This design was run with modified .lib files in place of the original ASAP7 PDK's. Gate delays, capacitances and power were changed (see the excerpt below), so these are not the results of the original ASAP7. The PDK's .lef, .gds and wire RC files are unchanged.

[config.mk]
export PLATFORM = asap7
export DESIGN_NAME = spike_event_scheduler
export DESIGN_NICKNAME = d
export VERILOG_FILES = /design/src/rtl/spike_event_scheduler.sv
export SDC_FILE = /design/constraint.sdc
export NUM_CORES = 1
export LEC_CHECK = 0
export BUFFER_PORTS_ARGS = -buffer_cell BUFx2_ASAP7_75t_R
export CAP_MARGIN = 20
export CORE_MARGIN = 0.75
export CORE_UTILIZATION = 40
export CORNER = TC
export CTS_BUF_LIST = BUFx4_ASAP7_75t_R BUFx8_ASAP7_75t_R
export CTS_CLUSTER_DIAMETER = 8
export CTS_CLUSTER_SIZE = 8
export DETAILED_ROUTE_END_ITERATION = 16
export PLACE_DENSITY = 0.61
export SKIP_LAST_GASP = 1
export SLEW_MARGIN = 25
export SYNTH_ARGS = -nofsm -noshare
export SYNTH_HDL_FRONTEND = slang
export SYNTH_SLANG_ARGS = --single-unit
export TC_NLDM_LIB_FILES = /design/modified/asap7sc7p5t_AO_RVT_TT_nldm_211120.lib /design/modified/asap7sc7p5t_INVBUF_RVT_TT_nldm_220122.lib /design/modified/asap7sc7p5t_OA_RVT_TT_nldm_211120.lib /design/modified/asap7sc7p5t_SIMPLE_RVT_TT_nldm_211120.lib /design/modified/asap7sc7p5t_SEQ_RVT_TT_nldm_220123.lib
[constraint.sdc]
# times in ps, capacitances in fF
create_clock -name clk -period 620 [get_ports clk]
set_input_delay 62 -clock clk [delete_from_list [all_inputs] [get_ports clk]]
set_output_delay 62 -clock clk [all_outputs]
set_load 1 [all_outputs]
[src/rtl/spike_event_scheduler.sv]
// spike_event_scheduler: timestamped (time, row) event FIFO with a local timebase.
// Each event is dispatched as a one-cycle pulse on its synapse row when the
// timebase reaches the event time.
// Optional build macro SPIKE_SCHED_LATE_CNT_EN adds a saturating late_count
// output that counts dropped (late or invalid-row) events.
`timescale 1ns/100ps
module spike_event_scheduler #(
    parameter int unsigned  NUM_SYNAPSE_ROWS = 2,
    parameter int unsigned  TIME_WIDTH       = 16,
    parameter int unsigned  FIFO_DEPTH       = 8,
    localparam int unsigned ROW_WIDTH        = (NUM_SYNAPSE_ROWS > 1) ? $clog2(NUM_SYNAPSE_ROWS) : 1,
    localparam int unsigned LVL_WIDTH        = $clog2(FIFO_DEPTH) + 1
) (
    input  logic                        clk,
    input  logic                        reset_n,
    input  logic                        run,
    input  logic                        clear,
    input  logic                        evt_valid,
    output logic                        evt_ready,
    input  logic [TIME_WIDTH-1:0]       evt_time,
    input  logic [ROW_WIDTH-1:0]        evt_row,
    output logic [NUM_SYNAPSE_ROWS-1:0] spike_out,
    output logic [TIME_WIDTH-1:0]       systime,
    output logic [LVL_WIDTH-1:0]        fifo_level,
`ifdef SPIKE_SCHED_LATE_CNT_EN
    output logic [15:0]                 late_count,
`endif
    output logic                        busy
);

    localparam int unsigned PTR_WIDTH = $clog2(FIFO_DEPTH);

    typedef struct packed {
        logic [TIME_WIDTH-1:0] ts;
        logic [ROW_WIDTH-1:0]  row;
    } evt_t;

    typedef enum logic {IDLE = 1'b0, RUN = 1'b1} state_t;

    state_t                      state_q, state_d;
    logic [TIME_WIDTH-1:0]       systime_q, systime_d;
    logic [PTR_WIDTH-1:0]        wr_ptr_q, wr_ptr_d;
    logic [PTR_WIDTH-1:0]        rd_ptr_q, rd_ptr_d;
    logic [LVL_WIDTH-1:0]        level_q, level_d;
    logic [NUM_SYNAPSE_ROWS-1:0] spike_q, spike_d;
    logic                        busy_q, busy_d;
    evt_t                        mem_q [FIFO_DEPTH];

    evt_t                        head;
    logic [TIME_WIDTH-1:0]       delta;
    logic                        full, empty, active, push, pop;
    logic                        head_due, head_late, row_ok;

    // Queue status and dispatch decode for the head entry
    assign full      = (level_q == LVL_WIDTH'(FIFO_DEPTH));
    assign empty     = (level_q == '0);
    assign evt_ready = !full;
    assign head      = mem_q[rd_ptr_q];
    assign delta     = head.ts - systime_q;
    assign head_due  = (delta == '0);
    assign head_late = delta[TIME_WIDTH-1];
    assign row_ok    = (32'(head.row) < NUM_SYNAPSE_ROWS);
    // Qualifying with run keeps a pulse from landing in a cycle that is already IDLE
    assign active    = (state_q == RUN) && run && !clear;
    assign push      = evt_valid && !full && !clear;
    assign pop       = active && !empty && (head_due || head_late);

    // Next-state: FSM, timebase, FIFO pointers/level and spike pulse
    always_comb begin
        state_d   = state_q;
        systime_d = systime_q;
        wr_ptr_d  = wr_ptr_q;
        rd_ptr_d  = rd_ptr_q;
        level_d   = level_q;
        spike_d   = '0;
        if (clear) begin
            state_d   = IDLE;
            systime_d = '0;
            wr_ptr_d  = '0;
            rd_ptr_d  = '0;
            level_d   = '0;
        end else begin
            state_d = run ? RUN : IDLE;
            if (active) begin
                systime_d = systime_q + TIME_WIDTH'(1);
            end
            if (push) begin
                wr_ptr_d = wr_ptr_q + PTR_WIDTH'(1);
            end
            if (pop) begin
                rd_ptr_d = rd_ptr_q + PTR_WIDTH'(1);
            end
            case ({push, pop})
                2'b10:   level_d = level_q + LVL_WIDTH'(1);
                2'b01:   level_d = level_q - LVL_WIDTH'(1);
                default: level_d = level_q;
            endcase
            if (pop && head_due && row_ok) begin
                for (int unsigned i = 0; i < NUM_SYNAPSE_ROWS; i++) begin
                    spike_d[i] = (32'(head.row) == i);
                end
            end
        end
        busy_d = (level_d != '0);
    end

    // Control and status registers
    always_ff @(posedge clk or negedge reset_n) begin
        if (!reset_n) begin
            state_q   <= IDLE;
            systime_q <= '0;
            wr_ptr_q  <= '0;
            rd_ptr_q  <= '0;
            level_q   <= '0;
            spike_q   <= '0;
            busy_q    <= 1'b0;
        end else begin
            state_q   <= state_d;
            systime_q <= systime_d;
            wr_ptr_q  <= wr_ptr_d;
            rd_ptr_q  <= rd_ptr_d;
            level_q   <= level_d;
            spike_q   <= spike_d;
            busy_q    <= busy_d;
        end
    end

    // Event storage; contents are don't-care until written, so no reset
    always_ff @(posedge clk) begin
        if (push) begin
            mem_q[wr_ptr_q] <= evt_t'{ts: evt_time, row: evt_row};
        end
    end

    assign spike_out  = spike_q;
    assign systime    = systime_q;
    assign fifo_level = level_q;
    assign busy       = busy_q;

`ifdef SPIKE_SCHED_LATE_CNT_EN
    logic [15:0] late_cnt_q, late_cnt_d;
    logic        drop;

    // Any pop that does not produce a pulse is a drop
    assign drop = pop && !(head_due && row_ok);

    // Saturating drop counter next-state
    always_comb begin
        late_cnt_d = late_cnt_q;
        if (clear) begin
            late_cnt_d = '0;
        end else if (drop && (late_cnt_q != 16'hFFFF)) begin
            late_cnt_d = late_cnt_q + 16'd1;
        end
    end

    // Drop counter register
    always_ff @(posedge clk or negedge reset_n) begin
        if (!reset_n) begin
            late_cnt_q <= '0;
        end else begin
            late_cnt_q <= late_cnt_d;
        end
    end

    assign late_count = late_cnt_q;
`endif

endmodule

[asap7_excerpts/config.mk]
# Excerpt of asap7/config.mk
# A value set with ?= is a default, which the design's own settings replace.
export DONT_USE_CELLS          = *x1p*_ASAP7* *xp*_ASAP7*
export DONT_USE_CELLS          += SDF* ICG*
export MIN_ROUTING_LAYER       ?= M2
export MIN_CLK_ROUTING_LAYER   ?= M4
export MAX_ROUTING_LAYER       ?= M7
[asap7_excerpts/tech.lef]
# Excerpt of asap7/lef/asap7_tech_1x_201209.lef
LAYER M1
  TYPE ROUTING ;
  DIRECTION VERTICAL ;
  PITCH 0.036 ;
  WIDTH 0.018 ;
END M1
LAYER M2
  TYPE ROUTING ;
  DIRECTION HORIZONTAL ;
  WIDTH 0.018 ;
  PITCH 0.045 0.036 ;
END M2
LAYER M3
  TYPE ROUTING ;
  DIRECTION VERTICAL ;
  PITCH 0.036 ;
  WIDTH 0.018 ;
END M3
LAYER M4
  TYPE ROUTING ;
  DIRECTION HORIZONTAL ;
  PITCH 0.048 ;
  WIDTH 0.024 ;
END M4
LAYER M5
  TYPE ROUTING ;
  DIRECTION VERTICAL ;
  PITCH 0.048 ;
  WIDTH 0.024 ;
END M5
LAYER M6
  TYPE ROUTING ;
  DIRECTION HORIZONTAL ;
  PITCH 0.064 ;
  WIDTH 0.032 ;
END M6
LAYER M7
  TYPE ROUTING ;
  DIRECTION VERTICAL ;
  PITCH 0.064 ;
  WIDTH 0.032 ;
  TYPE ROUTING ;
  DIRECTION VERTICAL ;
END M7
# Excerpt of asap7/lef/asap7sc7p5t_28_R_1x_220121a.lef
SITE asap7sc7p5t
  CLASS CORE ;
  SIZE 0.054 BY 0.270 ;
END asap7sc7p5t
[asap7_excerpts/setRC.tcl]
# Excerpt of asap7/setRC.tcl
# Resistance in kohm and capacitance in fF, per um of wire. Final timing uses extracted values instead.
set_layer_rc -layer M2 -resistance 4.62311E-02 -capacitance 1.84542E-01
set_layer_rc -layer M3 -resistance 3.63251E-02 -capacitance 1.53955E-01
set_layer_rc -layer M4 -resistance 2.03083E-02 -capacitance 1.89434E-01
set_layer_rc -layer M5 -resistance 1.93005E-02 -capacitance 1.71593E-01
set_layer_rc -layer M6 -resistance 1.18619E-02 -capacitance 1.76146E-01
set_layer_rc -layer M7 -resistance 1.25311E-02 -capacitance 1.47030E-01
set_wire_rc -signal -resistance 3.23151E-02 -capacitance 1.73323E-01
set_wire_rc -clock -resistance 5.13971E-02 -capacitance 1.44549E-01
[asap7_excerpts/modified/cells.lib]
/* modified .lib: these are not the original PDK's values */
/* Excerpt of the modified library that the flow read. It holds, for a selection of cell families,
   the type with the most instances after synthesis (run 1). Some cells of the worst setup path
   after synthesis (run 1) are included. Some of that path's arcs have their delay table, with only
   the index points near the path's slews and loads. Where several tables fit an arc's edges, the
   slowest sets its delay; tables that set no delay on this path are left out. The other tables are
   samples, cut to their first index points. Units and nominal conditions, the same in each file,
   are given once. Everything else is left out. */
/* /design/modified/asap7sc7p5t_AO_RVT_TT_nldm_211120.lib (modified) */
library (asap7sc7p5t_AO_RVT_TT_nldm_211120) {
  delay_model : table_lookup;
  capacitive_load_unit (1,ff);
  leakage_power_unit : "1pW";
  time_unit : "1ps";
  voltage_unit : "1V";
  nom_voltage : 0.7;
  lu_table_template (delay_template_7x7_x1) {
    variable_1 : input_net_transition;
    variable_2 : total_output_net_capacitance;
  }
  power_lut_template (power_template_7x7_x1) {
    variable_1 : input_transition_time;
    variable_2 : total_output_net_capacitance;
  }
  cell (AO21x1_ASAP7_75t_R) {
    area : 0.08748;
    leakage_power () {
      value : 93.4264;
    }
    pin (Y) {
      direction : output;
      function : "(A1 * A2) + (B)";
      max_capacitance : 46.08;
      internal_power () {
        related_pin : "B";
        when : "(!A1 * !A2)";
        rise_power (power_template_7x7_x1) {
          index_1 ("5, 10, 20");
          index_2 ("0.72, 1.44");
          values ( \
            "0.118254, 0.122997", \
            "0.113387, 0.117862", \
            "0.108618, 0.11239" \
          );
        }
      }
    }
    pin (A1) {
      direction : input;
      capacitance : 0.561585;
    }
    pin (A2) {
      direction : input;
      capacitance : 0.57572;
    }
    pin (B) {
      direction : input;
      capacitance : 0.576444;
    }
  }
  cell (AOI22x1_ASAP7_75t_R) {
    area : 0.1458;
    pin (Y) {
      direction : output;
      function : "(!A1 * !B1) + (!A1 * !B2) + (!A2 * !B1) + (!A2 * !B2)";
      max_capacitance : 46.08;
      timing () {
        related_pin : "B1";
        timing_sense : negative_unate;
        timing_type : combinational;
        when : "(!A1 * A2 * B2)";
        cell_rise (delay_template_7x7_x1) {
          index_1 ("5, 10");
          index_2 ("0.72, 1.44");
          values ( \
            "9.27731, 11.3716", \
            "10.3343, 12.4372" \
          );
        }
      }
    }
    pin (A1) {
      direction : input;
      capacitance : 1.08196;
    }
    pin (A2) {
      direction : input;
      capacitance : 1.21752;
    }
    pin (B1) {
      direction : input;
      capacitance : 0.98723;
    }
    pin (B2) {
      direction : input;
      capacitance : 1.13256;
    }
  }
}
/* /design/modified/asap7sc7p5t_INVBUF_RVT_TT_nldm_220122.lib (modified) */
library (asap7sc7p5t_INVBUF_RVT_TT_nldm_211120) {
  lu_table_template (delay_template_7x7_x1) {
    variable_1 : input_net_transition;
    variable_2 : total_output_net_capacitance;
  }
  cell (BUFx12f_ASAP7_75t_R) {
    area : 0.26244;
    pin (Y) {
      direction : output;
      function : "A";
      max_capacitance : 368.64;
      timing () {
        related_pin : "A";
        timing_sense : positive_unate;
        timing_type : combinational;
        cell_fall (delay_template_7x7_x1) {
          index_1 ("5, 10, 20");
          index_2 ("5.76, 11.52");
          values ( \
            "16.7407, 19.172", \
            "18.665, 21.1029", \
            "22.2712, 24.7001" \
          );
        }
      }
    }
    pin (A) {
      direction : input;
      capacitance : 1.7103;
    }
  }
  cell (BUFx2_ASAP7_75t_R) {
    area : 0.0729;
    leakage_power () {
      value : 139.155;
    }
    pin (Y) {
      direction : output;
      function : "A";
      max_capacitance : 92.16;
    }
    pin (A) {
      direction : input;
      capacitance : 0.390024;
    }
  }
  cell (INVx1_ASAP7_75t_R) {
    area : 0.04374;
    leakage_power () {
      value : 53.2052;
    }
    pin (Y) {
      direction : output;
      function : "!A";
      max_capacitance : 46.08;
      timing () {
        related_pin : "A";
        timing_sense : negative_unate;
        timing_type : combinational;
        cell_rise (delay_template_7x7_x1) {
          index_1 ("5, 10");
          index_2 ("0.72, 1.44");
          values ( \
            "5.11129, 7.28253", \
            "6.43753, 8.59577" \
          );
        }
      }
    }
    pin (A) {
      direction : input;
      capacitance : 0.51454;
    }
  }
}
/* /design/modified/asap7sc7p5t_OA_RVT_TT_nldm_211120.lib (modified) */
library (asap7sc7p5t_OA_RVT_TT_nldm_211120) {
  lu_table_template (delay_template_7x7_x1) {
    variable_1 : input_net_transition;
    variable_2 : total_output_net_capacitance;
  }
  cell (OA211x2_ASAP7_75t_R) {
    area : 0.11664;
    pin (Y) {
      direction : output;
      function : "(A1 * B * C) + (A2 * B * C)";
      max_capacitance : 92.16;
      timing () {
        related_pin : "A1";
        timing_sense : positive_unate;
        timing_type : combinational;
        cell_fall (delay_template_7x7_x1) {
          index_1 ("10, 20");
          index_2 ("1.44, 2.88, 5.76");
          values ( \
            "24.6778, 27.6267, 32.393", \
            "26.4347, 29.3992, 34.1827" \
          );
        }
      }
    }
    pin (A1) {
      direction : input;
      capacitance : 0.385593;
    }
    pin (A2) {
      direction : input;
      capacitance : 0.408357;
    }
    pin (B) {
      direction : input;
      capacitance : 0.311111;
    }
    pin (C) {
      direction : input;
      capacitance : 0.319519;
    }
  }
  cell (OA21x2_ASAP7_75t_R) {
    area : 0.10206;
    leakage_power () {
      value : 193.826;
    }
    pin (Y) {
      direction : output;
      function : "(A1 * B) + (A2 * B)";
      max_capacitance : 92.16;
    }
    pin (A1) {
      direction : input;
      capacitance : 0.4382;
    }
    pin (A2) {
      direction : input;
      capacitance : 0.462064;
    }
    pin (B) {
      direction : input;
      capacitance : 0.452397;
    }
  }
}
/* /design/modified/asap7sc7p5t_SIMPLE_RVT_TT_nldm_211120.lib (modified) */
library (asap7sc7p5t_SIMPLE_RVT_TT_nldm_211120) {
  lu_table_template (delay_template_7x7_x1) {
    variable_1 : input_net_transition;
    variable_2 : total_output_net_capacitance;
  }
  power_lut_template (power_template_7x7_x1) {
    variable_1 : input_transition_time;
    variable_2 : total_output_net_capacitance;
  }
  cell (AND2x2_ASAP7_75t_R) {
    area : 0.08748;
    leakage_power () {
      value : 155.777;
    }
    pin (Y) {
      direction : output;
      function : "(A * B)";
      max_capacitance : 92.16;
      timing () {
        related_pin : "A";
        timing_sense : positive_unate;
        timing_type : combinational;
        cell_fall (delay_template_7x7_x1) {
          index_1 ("5, 10, 20");
          index_2 ("1.44, 2.88, 5.76");
          values ( \
            "16.1934, 18.7304, 23.0379", \
            "17.5973, 20.2125, 24.4581", \
            "20.5899, 23.1105, 27.3849" \
          );
        }
      }
    }
    pin (A) {
      direction : input;
      capacitance : 0.492993;
    }
    pin (B) {
      direction : input;
      capacitance : 0.536848;
    }
  }
  cell (FAx1_ASAP7_75t_R) {
    area : 0.20412;
    pin (CON) {
      direction : output;
      function : "(!A * !B) + (!A * !CI) + (!B * !CI)";
      max_capacitance : 46.08;
      timing () {
        related_pin : "CI";
        timing_sense : negative_unate;
        timing_type : combinational;
        when : "(A * !B)";
        cell_fall (delay_template_7x7_x1) {
          index_1 ("5, 10");
          index_2 ("0.72, 1.44, 2.88");
          values ( \
            "7.62286, 9.93098, 14.461", \
            "8.52174, 10.8366, 15.3706" \
          );
        }
      }
    }
    pin (SN) {
      direction : output;
      function : "(A * B * !CI) + (A * !B * CI) + (!A * B * CI) + (!A * !B * !CI)";
      max_capacitance : 46.08;
    }
    pin (A) {
      direction : input;
      capacitance : 1.62599;
    }
    pin (B) {
      direction : input;
      capacitance : 1.77707;
    }
    pin (CI) {
      direction : input;
      capacitance : 1.33007;
    }
  }
  cell (MAJx2_ASAP7_75t_R) {
    area : 0.13122;
    leakage_power () {
      value : 153.38;
    }
    pin (Y) {
      direction : output;
      function : "(A * B) + (A * C) + (B * C)";
      max_capacitance : 92.16;
    }
    pin (A) {
      direction : input;
      capacitance : 0.53188;
    }
    pin (B) {
      direction : input;
      capacitance : 1.00366;
    }
    pin (C) {
      direction : input;
      capacitance : 0.853519;
    }
  }
  cell (NAND2x1_ASAP7_75t_R) {
    area : 0.08748;
    leakage_power () {
      value : 55.6537;
    }
    pin (Y) {
      direction : output;
      function : "(!A) + (!B)";
      max_capacitance : 46.08;
      timing () {
        related_pin : "B";
        timing_sense : negative_unate;
        timing_type : combinational;
        cell_rise (delay_template_7x7_x1) {
          index_1 ("10, 20, 40");
          index_2 ("1.44, 2.88");
          values ( \
            "8.55959, 12.3775", \
            "10.9069, 14.7235", \
            "14.633, 19.426" \
          );
        }
      }
      internal_power () {
        related_pin : "B";
        rise_power (power_template_7x7_x1) {
          index_1 ("5, 10");
          index_2 ("0.72, 1.44, 2.88");
          values ( \
            "0.226857, 0.235881, 0.24319", \
            "0.217932, 0.225003, 0.233181" \
          );
        }
      }
    }
    pin (A) {
      direction : input;
      capacitance : 1.03969;
    }
    pin (B) {
      direction : input;
      capacitance : 1.03985;
    }
  }
  cell (NOR2x1_ASAP7_75t_R) {
    area : 0.08748;
    leakage_power () {
      value : 85.3453;
    }
    pin (Y) {
      direction : output;
      function : "(!A * !B)";
      max_capacitance : 46.08;
      timing () {
        related_pin : "A";
        timing_sense : negative_unate;
        timing_type : combinational;
        cell_rise (delay_template_7x7_x1) {
          index_1 ("5, 10, 20");
          index_2 ("0.72, 1.44");
          values ( \
            "9.8759, 12.8614", \
            "11.4759, 14.4849", \
            "14.0162, 17.3645" \
          );
        }
      }
    }
    pin (A) {
      direction : input;
      capacitance : 0.941278;
    }
    pin (B) {
      direction : input;
      capacitance : 0.956149;
    }
  }
  cell (OR3x1_ASAP7_75t_R) {
    area : 0.08748;
    leakage_power () {
      value : 64.2112;
    }
    pin (Y) {
      direction : output;
      function : "(A) + (B) + (C)";
      max_capacitance : 46.08;
    }
    pin (A) {
      direction : input;
      capacitance : 0.609254;
    }
    pin (B) {
      direction : input;
      capacitance : 0.569654;
    }
    pin (C) {
      direction : input;
      capacitance : 0.569948;
    }
  }
  cell (OR5x1_ASAP7_75t_R) {
    area : 0.11664;
    pin (Y) {
      direction : output;
      function : "(A) + (B) + (C) + (D) + (E)";
      max_capacitance : 46.08;
      timing () {
        related_pin : "D";
        timing_sense : positive_unate;
        timing_type : combinational;
        cell_fall (delay_template_7x7_x1) {
          index_1 ("5, 10");
          index_2 ("0.72, 1.44");
          values ( \
            "31.7305, 34.9402", \
            "32.5364, 35.7624" \
          );
        }
      }
    }
    pin (A) {
      direction : input;
      capacitance : 0.532161;
    }
    pin (B) {
      direction : input;
      capacitance : 0.483757;
    }
    pin (C) {
      direction : input;
      capacitance : 0.482046;
    }
    pin (D) {
      direction : input;
      capacitance : 0.482695;
    }
    pin (E) {
      direction : input;
      capacitance : 0.521122;
    }
  }
  cell (TIEHIx1_ASAP7_75t_R) {
    area : 0.04374;
    leakage_power () {
      value : 0.885601;
    }
    pin (H) {
      direction : output;
      function : "1";
    }
  }
  cell (XNOR2x2_ASAP7_75t_R) {
    area : 0.16038;
    leakage_power () {
      value : 153.749;
    }
    pin (Y) {
      direction : output;
      function : "(A * B) + (!A * !B)";
      max_capacitance : 92.16;
      timing () {
        related_pin : "A";
        timing_sense : positive_unate;
        timing_type : combinational;
        when : "B";
        cell_rise (delay_template_7x7_x1) {
          index_1 ("5, 10");
          index_2 ("1.44, 2.88, 5.76");
          values ( \
            "16.0878, 18.8028, 23.4654", \
            "16.936, 19.6507, 24.3142" \
          );
        }
      }
    }
    pin (A) {
      direction : input;
      capacitance : 0.700312;
    }
    pin (B) {
      direction : input;
      capacitance : 0.677051;
    }
  }
}
/* /design/modified/asap7sc7p5t_SEQ_RVT_TT_nldm_220123.lib (modified) */
library (asap7sc7p5t_SEQ_RVT_TT_nldm_220123) {
  lu_table_template (delay_template_7x7) {
    variable_1 : input_net_transition;
    variable_2 : total_output_net_capacitance;
  }
  power_lut_template (passive_power_template_7x1) {
    variable_1 : input_transition_time;
  }
  cell (DFFASRHQNx1_ASAP7_75t_R) {
    area : 0.37908;
    pin (QN) {
      direction : output;
      function : "IQN";
      max_capacitance : 46.08;
      timing () {
        related_pin : "CLK";
        timing_sense : non_unate;
        timing_type : rising_edge;
        cell_fall (delay_template_7x7) {
          index_1 ("5, 10, 20");
          index_2 ("1.44, 2.88, 5.76");
          values ( \
            "45.9251, 53.1007, 63.7098", \
            "47.2877, 54.4669, 65.0759", \
            "49.9414, 57.1219, 67.7328" \
          );
        }
      }
    }
    pin (CLK) {
      direction : input;
      capacitance : 0.435125;
    }
    pin (D) {
      direction : input;
      capacitance : 0.527978;
    }
    pin (RESETN) {
      direction : input;
      capacitance : 0.695403;
    }
    pin (SETN) {
      direction : input;
      capacitance : 1.01468;
    }
    ff (IQN,IQNN) {
      clear : "!SETN";
      clocked_on : "CLK";
      next_state : "!D";
      preset : "!RESETN";
    }
  }
  cell (DFFHQNx1_ASAP7_75t_R) {
    area : 0.2916;
    leakage_power () {
      value : 151.626;
    }
    pin (QN) {
      direction : output;
      function : "IQN";
      max_capacitance : 46.08;
    }
    pin (CLK) {
      direction : input;
      capacitance : 0.446252;
      internal_power () {
        when : "(!D * !QN)";
        fall_power (passive_power_template_7x1) {
          index_1 ("5, 10");
          values ( \
            "0.700081, 0.695894" \
          );
        }
      }
    }
    pin (D) {
      direction : input;
      capacitance : 0.525293;
    }
    ff (IQN,IQNN) {
      clocked_on : "CLK";
      next_state : "!D";
    }
  }
}
# results with the modified .lib
## Cells and area after synthesis (run 1), for the excerpt's cell types

Cells by type:

| library cell | count | area (um^2) |
|---|---|---|
| NAND2x1 | 168 | 14.697 |
| DFFHQNx1 | 136 | 39.658 |
| AO21x1 | 121 | 10.585 |
| NOR2x1 | 91 | 7.961 |
| OA21x2 | 74 | 7.552 |
| INVx1 | 64 | 2.799 |
| BUFx2 | 63 | 4.593 |
| OR3x1 | 39 | 3.412 |
| OA211x2 | 31 | 3.616 |
| AND2x2 | 31 | 2.712 |
| DFFASRHQNx1 | 30 | 11.372 |
| XNOR2x2 | 17 | 2.726 |
| OR5x1 | 6 | 0.700 |
| BUFx12f | 3 | 0.787 |
| MAJx2 | 3 | 0.394 |
| FAx1 | 1 | 0.204 |
| AOI22x1 | 1 | 0.146 |
| TIEHIx1 | 1 | 0.044 |
| other types (27) | 166 | 20.062 |
| all cells | 1,046 | 134.019 |

## Worst setup path after synthesis (run 1), arc by arc

Ideal clock, no wire load.

| start of the path | value |
|---|---|
| path kind | flip-flop to flip-flop |
| clock arrival at the launching flip-flop | 0.0 ps |

Arcs:

| library cell | pins | edges | input slew (ps) | fanout | load (fF) | arc delay (ps) |
|---|---|---|---|---|---|---|
| DFFASRHQNx1 | CLK -> QN | rise -> fall | 0.0 | 3 | 2.35 | 49.1 |
| BUFx6f | A -> Y | fall -> fall | 27.1 | 10 | 6.72 | 27.1 |
| AND2x4 | A -> Y | fall -> fall | 13.2 | 2 | 2.20 | 17.4 |
| BUFx12f | A -> Y | fall -> fall | 7.0 | 10 | 4.51 | 17.0 |
| AO33x2 | B3 -> Y | fall -> fall | 8.0 | 3 | 1.52 | 31.1 |
| OA33x2 | B2 -> Y | fall -> fall | 11.7 | 2 | 0.96 | 27.6 |
| OA21x2 | A1 -> Y | fall -> fall | 11.4 | 5 | 2.95 | 21.8 |
| OA211x2 | A1 -> Y | fall -> fall | 12.3 | 1 | 0.88 | 23.9 |
| BUFx6f | A -> Y | fall -> fall | 10.2 | 7 | 6.10 | 20.9 |
| AND3x1 | C -> Y | fall -> fall | 12.0 | 1 | 0.58 | 14.0 |
| OR4x1 | D -> Y | fall -> fall | 6.6 | 1 | 0.48 | 25.3 |
| OR5x1 | D -> Y | fall -> fall | 8.8 | 1 | 0.52 | 31.5 |
| OR5x1 | E -> Y | fall -> fall | 10.4 | 4 | 3.82 | 44.2 |
| NAND2x1 | B -> Y | fall -> rise | 26.7 | 4 | 2.82 | 16.1 |
| AND2x2 | B -> Y | rise -> rise | 20.7 | 1 | 1.33 | 19.4 |
| FAx1 | CI -> CON | rise -> fall | 9.3 | 3 | 1.43 | 10.7 |
| AND2x2 | A -> Y | fall -> fall | 18.1 | 2 | 1.12 | 19.4 |
| OR3x1 | C -> Y | fall -> fall | 7.3 | 1 | 0.99 | 21.2 |
| AOI22x1 | B1 -> Y | fall -> rise | 9.9 | 1 | 0.81 | 10.6 |
| AO211x2 | B -> Y | rise -> rise | 14.9 | 2 | 1.14 | 18.8 |
| OR3x1 | A -> Y | rise -> rise | 8.9 | 1 | 0.87 | 10.8 |
| AO211x2 | C -> Y | rise -> rise | 8.0 | 1 | 0.53 | 14.8 |

| end of the path | value |
|---|---|
| arrival time | 492.6 ps |
| data required time | 605.4 ps |
| setup slack | 112.8 ps |

# results with the modified .lib
==> impl_metrics.yaml, run 1 <==
outcome:
  status: "completed"
cts:
  clock_latency_ps: 77
  cts_tree: "done"
  path_clk_slew_ps: 19
  ctsLongestPathBuffers: 2
  cts_buffers: 17
  h-tree-depth: 4
  root_buffer: "BUFx4"
  cts.sinks: 166
logic_synthesis:
  synth_fa_ha_area_share_pct: 0.446
  syn-cell-area_um2: 134
  synth_cells: 1046
  yosys.area_share.simple_pct: 27.9
  ys.flop_type: "DFFHQNx1"
  synth_comb_area_leader: "simple AND/OR/NAND/NOR gates"
  synth_xor_xnor_area_share_pct: 2.77
  synth_seq_area_share_pct: 38.1
  ys_types: 45
  synth_compound_area_share_pct: 22.9
  yosysWarnings: 1
  synth.ff_latch_count: 166
  synth-async-reset-ratio_pct: 18.1
  avgSynthCellArea_um2: 0.128
min_path:
  hold_depth: 2
  hp-start: "evt_time[15]"
  whs_endpoint: "mem_q[5][16]"
  min_path_type: "in -> reg"
final_layout:
  finalNetCount: 1097
  layout_common_cells: "168 x NAND2x1, 136 x DFFHQNx1, 121 x AO21x1, 91 x NOR2x1, 74 x OA21x2"
  diodes: 0
  drive_gt1_share_pct: 28.3
  syn2layout_area_growth_pct: 5.85
  final_common_cell: "NAND2x1"
  layout.cells.non_filler: 1221
sta:
  rsz0062_at_grt: "no"
  finalClockSkew_ps: 4.95
  setup_tns_ps: 0
  drv_slew: 0
  hold_viol_final: 0
  setup_viol: 0
  final.period_utilization_pct: 91.8
  slew_headroom_pct: 45.8
  tightest_slew_ps: 173
  max_freq_mhz: 1760
  fin_crit_ps: 569
route:
  vias: 8977
  dr.first_iter.drc_count: 245
  routed_wl_mm: 2.70
  drc_errors: 0
  route.detailed.wl_per_inst_um: 2.21
  drt-pass1-iter-count: 4
  vias_per_cell: 7.35
  ant_nets: 0
placement:
  place_inst: 1184
  hpwl_mm: 1.91
  io_buffer_count: 45
  gp_congestion: 0.552
worst_setup_path:
  r2r-end: "busy"
  crit_type: "reg -> reg"
  required_ps: 682
  end_kind: "flop"
  cp_max_fo: 12
  arrival_ps: 631
  critPathLaunchType: "flop"
  rrSetupSlack_ps: 51
  worstRegToRegCells: 19
  r2r_start: "rd_ptr_q[2]"
pwr:
  p_leak_nw: 103
  p_per_area_nw_per_um2: 7400
  ir_worst_vdd_mv: 1.73
floorplan:
  fp.dieH_um: 19.8
  start_util_pct: 40.6
  dieWidth_um: 19.8
  core_um2: 330
  row_count: 67
  ios: 46
  die_area_um2: 392
global_routing:
  overflow: 0
  grt_pass1_vias: 7928
  grt_pass1_wl_mm: 4.20
  grt_usage_pct: 8.50
  grt_max_degree: 55
flow_run:
  cap_violations: 0
area by class of cell:
class                      count  area [um2]
fill                        1736         188
inverter                      67        3.02
tie                           30        1.31
clock buffer                  18        3.00
clock inverter                14        1.43
tap                          134        3.91
sequential                   166        51.0
timing repair buffer          64        5.80
multi-input combinational    728        72.4
Yosys cell counts, types with 4 or more instances:
library cell | n | share of area (%)
DFFHQNx1 | 136 | 30
AND2x2 | 31 | 2.0
AO211x2 | 7 | 1.2
DFFASRHQNx1 | 30 | 8.5
OR3x1 | 39 | 2.5
BUFx6f | 9 | 0.98
OAI21x1 | 15 | 1.3
OA21x2 | 74 | 5.6
AOI21x1 | 9 | 0.78
XOR2x2 | 4 | 0.48
NAND2x1 | 168 | 11
BUFx3 | 6 | 0.39
AND4x1 | 16 | 1.2
INVx1 | 64 | 2.1
AO33x2 | 19 | 2.1
AO21x1 | 121 | 7.9
OR5x1 | 6 | 0.52
OA211x2 | 31 | 2.7
OR2x2 | 18 | 1.2
BUFx2 | 63 | 3.4
OR4x1 | 4 | 0.30
NOR2x1 | 91 | 5.9
XNOR2x2 | 17 | 2.0
AND3x1 | 30 | 2.0
NOR3x1 | 4 | 0.48
routing by layer:
metal	routed length, um	vias to the layer above	global-route usage (%)
M7	0	-	0
M6	0	0	0
M5	39	0	1.58
M4	170	48	1.69
M3	1280	359	16.6
M2	1210	5013	21.5
M1	-	3557	-
worst max-delay path, stage by stage, from the launching register on:
cell,delay (ps)
DFFASRHQNx1,77
INVx2,28
AND2x2,39
OA211x2,36
OR4x1,37
XNOR2x2,27
AO32x1,27
AO211x2,18
OA211x2,27
OR5x1,31
OR5x1,47
NAND2x1,20
AND2x2,21
FAx1,11
AND2x2,20
OR3x1,22
AOI22x1,11
AO211x2,20
OR3x1,11
AO211x2,15
cells by family after synthesis:
| group | Yosys count |
|---|---|
| fa+ha+maj | 4 |
| flops | 166 |
| compound gates | 287 |
| other cells | 1 |
| simple gates | 414 |
| xor+xnor | 23 |
| buf+inv | 151 |
report_power, final:
group          internal (W)  switching (W)  total, W
clock              0.000112       0.000114  0.000225
combinational      0.000193       0.000123  0.000316
sequential         0.000467      0.0000412  0.000508
per-stage QoR:
step	setup slack, ps	util [%]	total power, W	hold slack, ps	instance area, um2
CTS	53.3	42.6	0.00105	3.97	141
detailed placement	58.3	41.3	0.000836	47.3	136
finish	50.8	43.0	0.00105	14.3	142
floorplan	113	-	0.000810	45.3	135
global placement	62.8	41.3	0.000836	47.4	136
global route	35.8	43.0	0.00108	9.31	142
state kept, by name, summed over array words and instances, names as in the netlist:
signal,cells
mem_q,136
spike_out,2
wr_ptr_q,3
systime,16
state_q,1
fifo_level,4
busy,1
rd_ptr_q,3
worst max path at each step:
stage | end | startpoint | slack [ps]
6_report | busy | rd_ptr_q[2] | 51
5_1_grt | busy | rd_ptr_q[2] | 36
4_1_cts | busy | rd_ptr_q[2] | 53
3_5_place_dp | busy | rd_ptr_q[2] | 58
3_3_place_gp | busy | rd_ptr_q[2] | 63
2_1_floorplan | busy | rd_ptr_q[2] | 113
timing repair:
| item | in CTS | in global routing |
|---|---|---|
| resized for setup | 0 | 0 |
| setup buffers | 0 | 0 |
| endpoints found under the hold margin | 0 | 1 |
| hold buffers | 0 | 1 |
Power figures use the tool's default switching activity.
==> run 2, diff against run 1 <==
clock period = 650 ps   (was 620 ps; I/O delays follow)
# results with the modified .lib
==> impl_metrics.yaml, run 2 (synthesis gave the netlist of run 1 again) <==
sta:
  finalClockSkew_ps: 6.09
  drv_slew: 0
  slew_headroom_pct: 43.0
  setup_tns_ps: 0
  fin_crit_ps: 571
  final.period_utilization_pct: 87.8
  tightest_slew_ps: 182
  rsz0062_at_grt: "no"
  fin_ws_ps: 79.4
  holdWs_ps: 10.1
  max_freq_mhz: 1750
  setup_viol: 0
  hold_viol_final: 0
final_layout:
  design_area_um2: 143
  syn2layout_area_growth_pct: 6.36
  final_common_cell: "NAND2x1"
  largest_register_ffs: 136
  finalNetCount: 1092
  diodes: 0
  drive_gt1_share_pct: 28.0
  layout.cells.non_filler: 1216
  largest_register: "mem_q"
  layout_common_cells: "168 x NAND2x1, 136 x DFFHQNx1, 121 x AO21x1, 91 x NOR2x1, 74 x OA21x2"
route:
  routed_wl_mm: 2.76
  drc_errors: 0
  wl_m3_mm: 1.29
  dr.first_iter.drc_count: 198
  drt-pass1-iter-count: 4
  dr_wl_m4_um: 174
  route.detailed.wl_per_inst_um: 2.27
  ant_nets: 0
  drt-m2-wl_mm: 1.24
  vias_per_cell: 7.41
  vias: 9012
worst_setup_path:
  max_stage_delay_ps: 68
  worstRegToRegCells: 19
  cp-endpoint: "busy"
  cpMaxStageDelayCell: "DFFASRHQNx1"
  crit_type: "reg -> reg"
  arrival_ps: 633
  worstPathCellList: "BUFx6f -> OA211x2 -> OR3x1 -> AND3x1 -> OA211x2 -> OA211x2 -> AO211x2 -> OA211x2 -> OR5x1 -> OR5x1 -> NAND2x1 -> AND2x2 -> FAx1 -> AND2x2 -> OR3x1 -> AOI22x1 -> AO211x2 -> OR3x1 -> AO211x2"
  crit_path_start: "rd_ptr_q[1]"
  cp_max_fo: 34
  r2r-end: "busy"
  end_kind: "flop"
  r2r_start: "rd_ptr_q[1]"
  critPathLaunchType: "flop"
  path_buf_inv: 1
  worstSetupPathDepth: 19
  required_ps: 712
  cp_common_cell: "OA211x2"
  rrSetupSlack_ps: 79
  cp_top_family: "simple AND/OR/NAND/NOR gates"
cts:
  cts.sinks: 166
  cts_resized: 0
  cts_tree: "done"
  cts_hold_buf: 0
  root_buffer: "BUFx4"
  ctsLongestPathBuffers: 2
  path_clk_slew_ps: 22
  clock_latency_ps: 79
  cts_setup_buffers: 0
  cts_buffers: 17
  h-tree-depth: 4
floorplan:
  core_um2: 330
  row_count: 67
  ios: 46
  fp.dieH_um: 19.8
  die_area_um2: 392
  start_util_pct: 40.6
  dieWidth_um: 19.8
global_routing:
  overflow: 0
  grt_usage_pct: 8.71
  grt_pass1_vias: 8024
  grt_max_degree: 55
  grt_pass1_wl_mm: 4.25
min_path:
  hp-start: "run"
  hold_depth: 3
  min_path_type: "in -> reg"
pwr:
  p_per_area_nw_per_um2: 7140
  p_leak_nw: 102
  ir_worst_vdd_mv: 1.99
outcome:
  status: "completed"
placement:
  gp_congestion: 0.566
  placed_area_um2: 137
  dp_worst_setup_slack_ps: 86.8
  place_inst: 1184
  io_buffer_count: 45
  hpwl_mm: 1.94
flow_run:
  cap_violations: 0
## run 2: cell types whose count changed in the layout (fill, tap and decap cells not counted), moves of 2 or more
cell          change
INVx3             +3
CKINVDCx5p33      +3
BUFx3             -3
CKINVDCx8         +2
INVx4             -5
INVx2             -3
## run 2: worst reg2reg max path, delay by kind of cell (launching register included)
family                   cells  stage delay [ps]
AO/OA/AOI/OAI                8              208
AND/OR/NAND/NOR              9              228
adder cells (fa/ha/maj)      1               12
flip-flops                   1               68
buffers and inverters        1               39
## run 2: cell type report
type                            count  area, um2
Fill cell                        1692        188
Inverter                           67       3.02
Multi-Input combinational cell    728       72.4
Sequential cell                   166       51.0
Clock buffer                       17       2.90
Timing Repair Buffer               59       5.03
Clock inverter                     15       2.99
Tie cell                           30       1.31
Tap cell                          134       3.91
## run 2: routing by layer
metal,part of all wire [%],up-vias,track usage [%]
M5,2.2,0,2.08
M3,47,377,16.8
M4,6.3,49,1.69
M6,0,0,0
M1,-,3546,-
M2,45,5040,21.9
M7,0,-,0
## run 2: worst min-delay path by stage
stage / endpoint / slack [ps]
floorplan: mem_q[3][0] / 47
global placement: mem_q[7][15] / 47
detailed placement: mem_q[3][11] / 47
CTS: state_q / 6
global route: state_q / 2
finish: state_q / 10
## run 2: stage by stage
stage               utilization (%)  power, W
finish                         43.2   0.00102
global route                   43.2   0.00105
CTS                            43.2   0.00102
detailed placement             41.4  0.000798
global placement               41.2  0.000799
floorplan                         -  0.000773
## run 2: report_power, final
group | internal (W) | switching, W | leakage, nW
clock | 0.000110 | 0.000120 | 6.11
sequential | 0.000445 | 0.0000397 | 22.6
combinational | 0.000184 | 0.000119 | 72.9
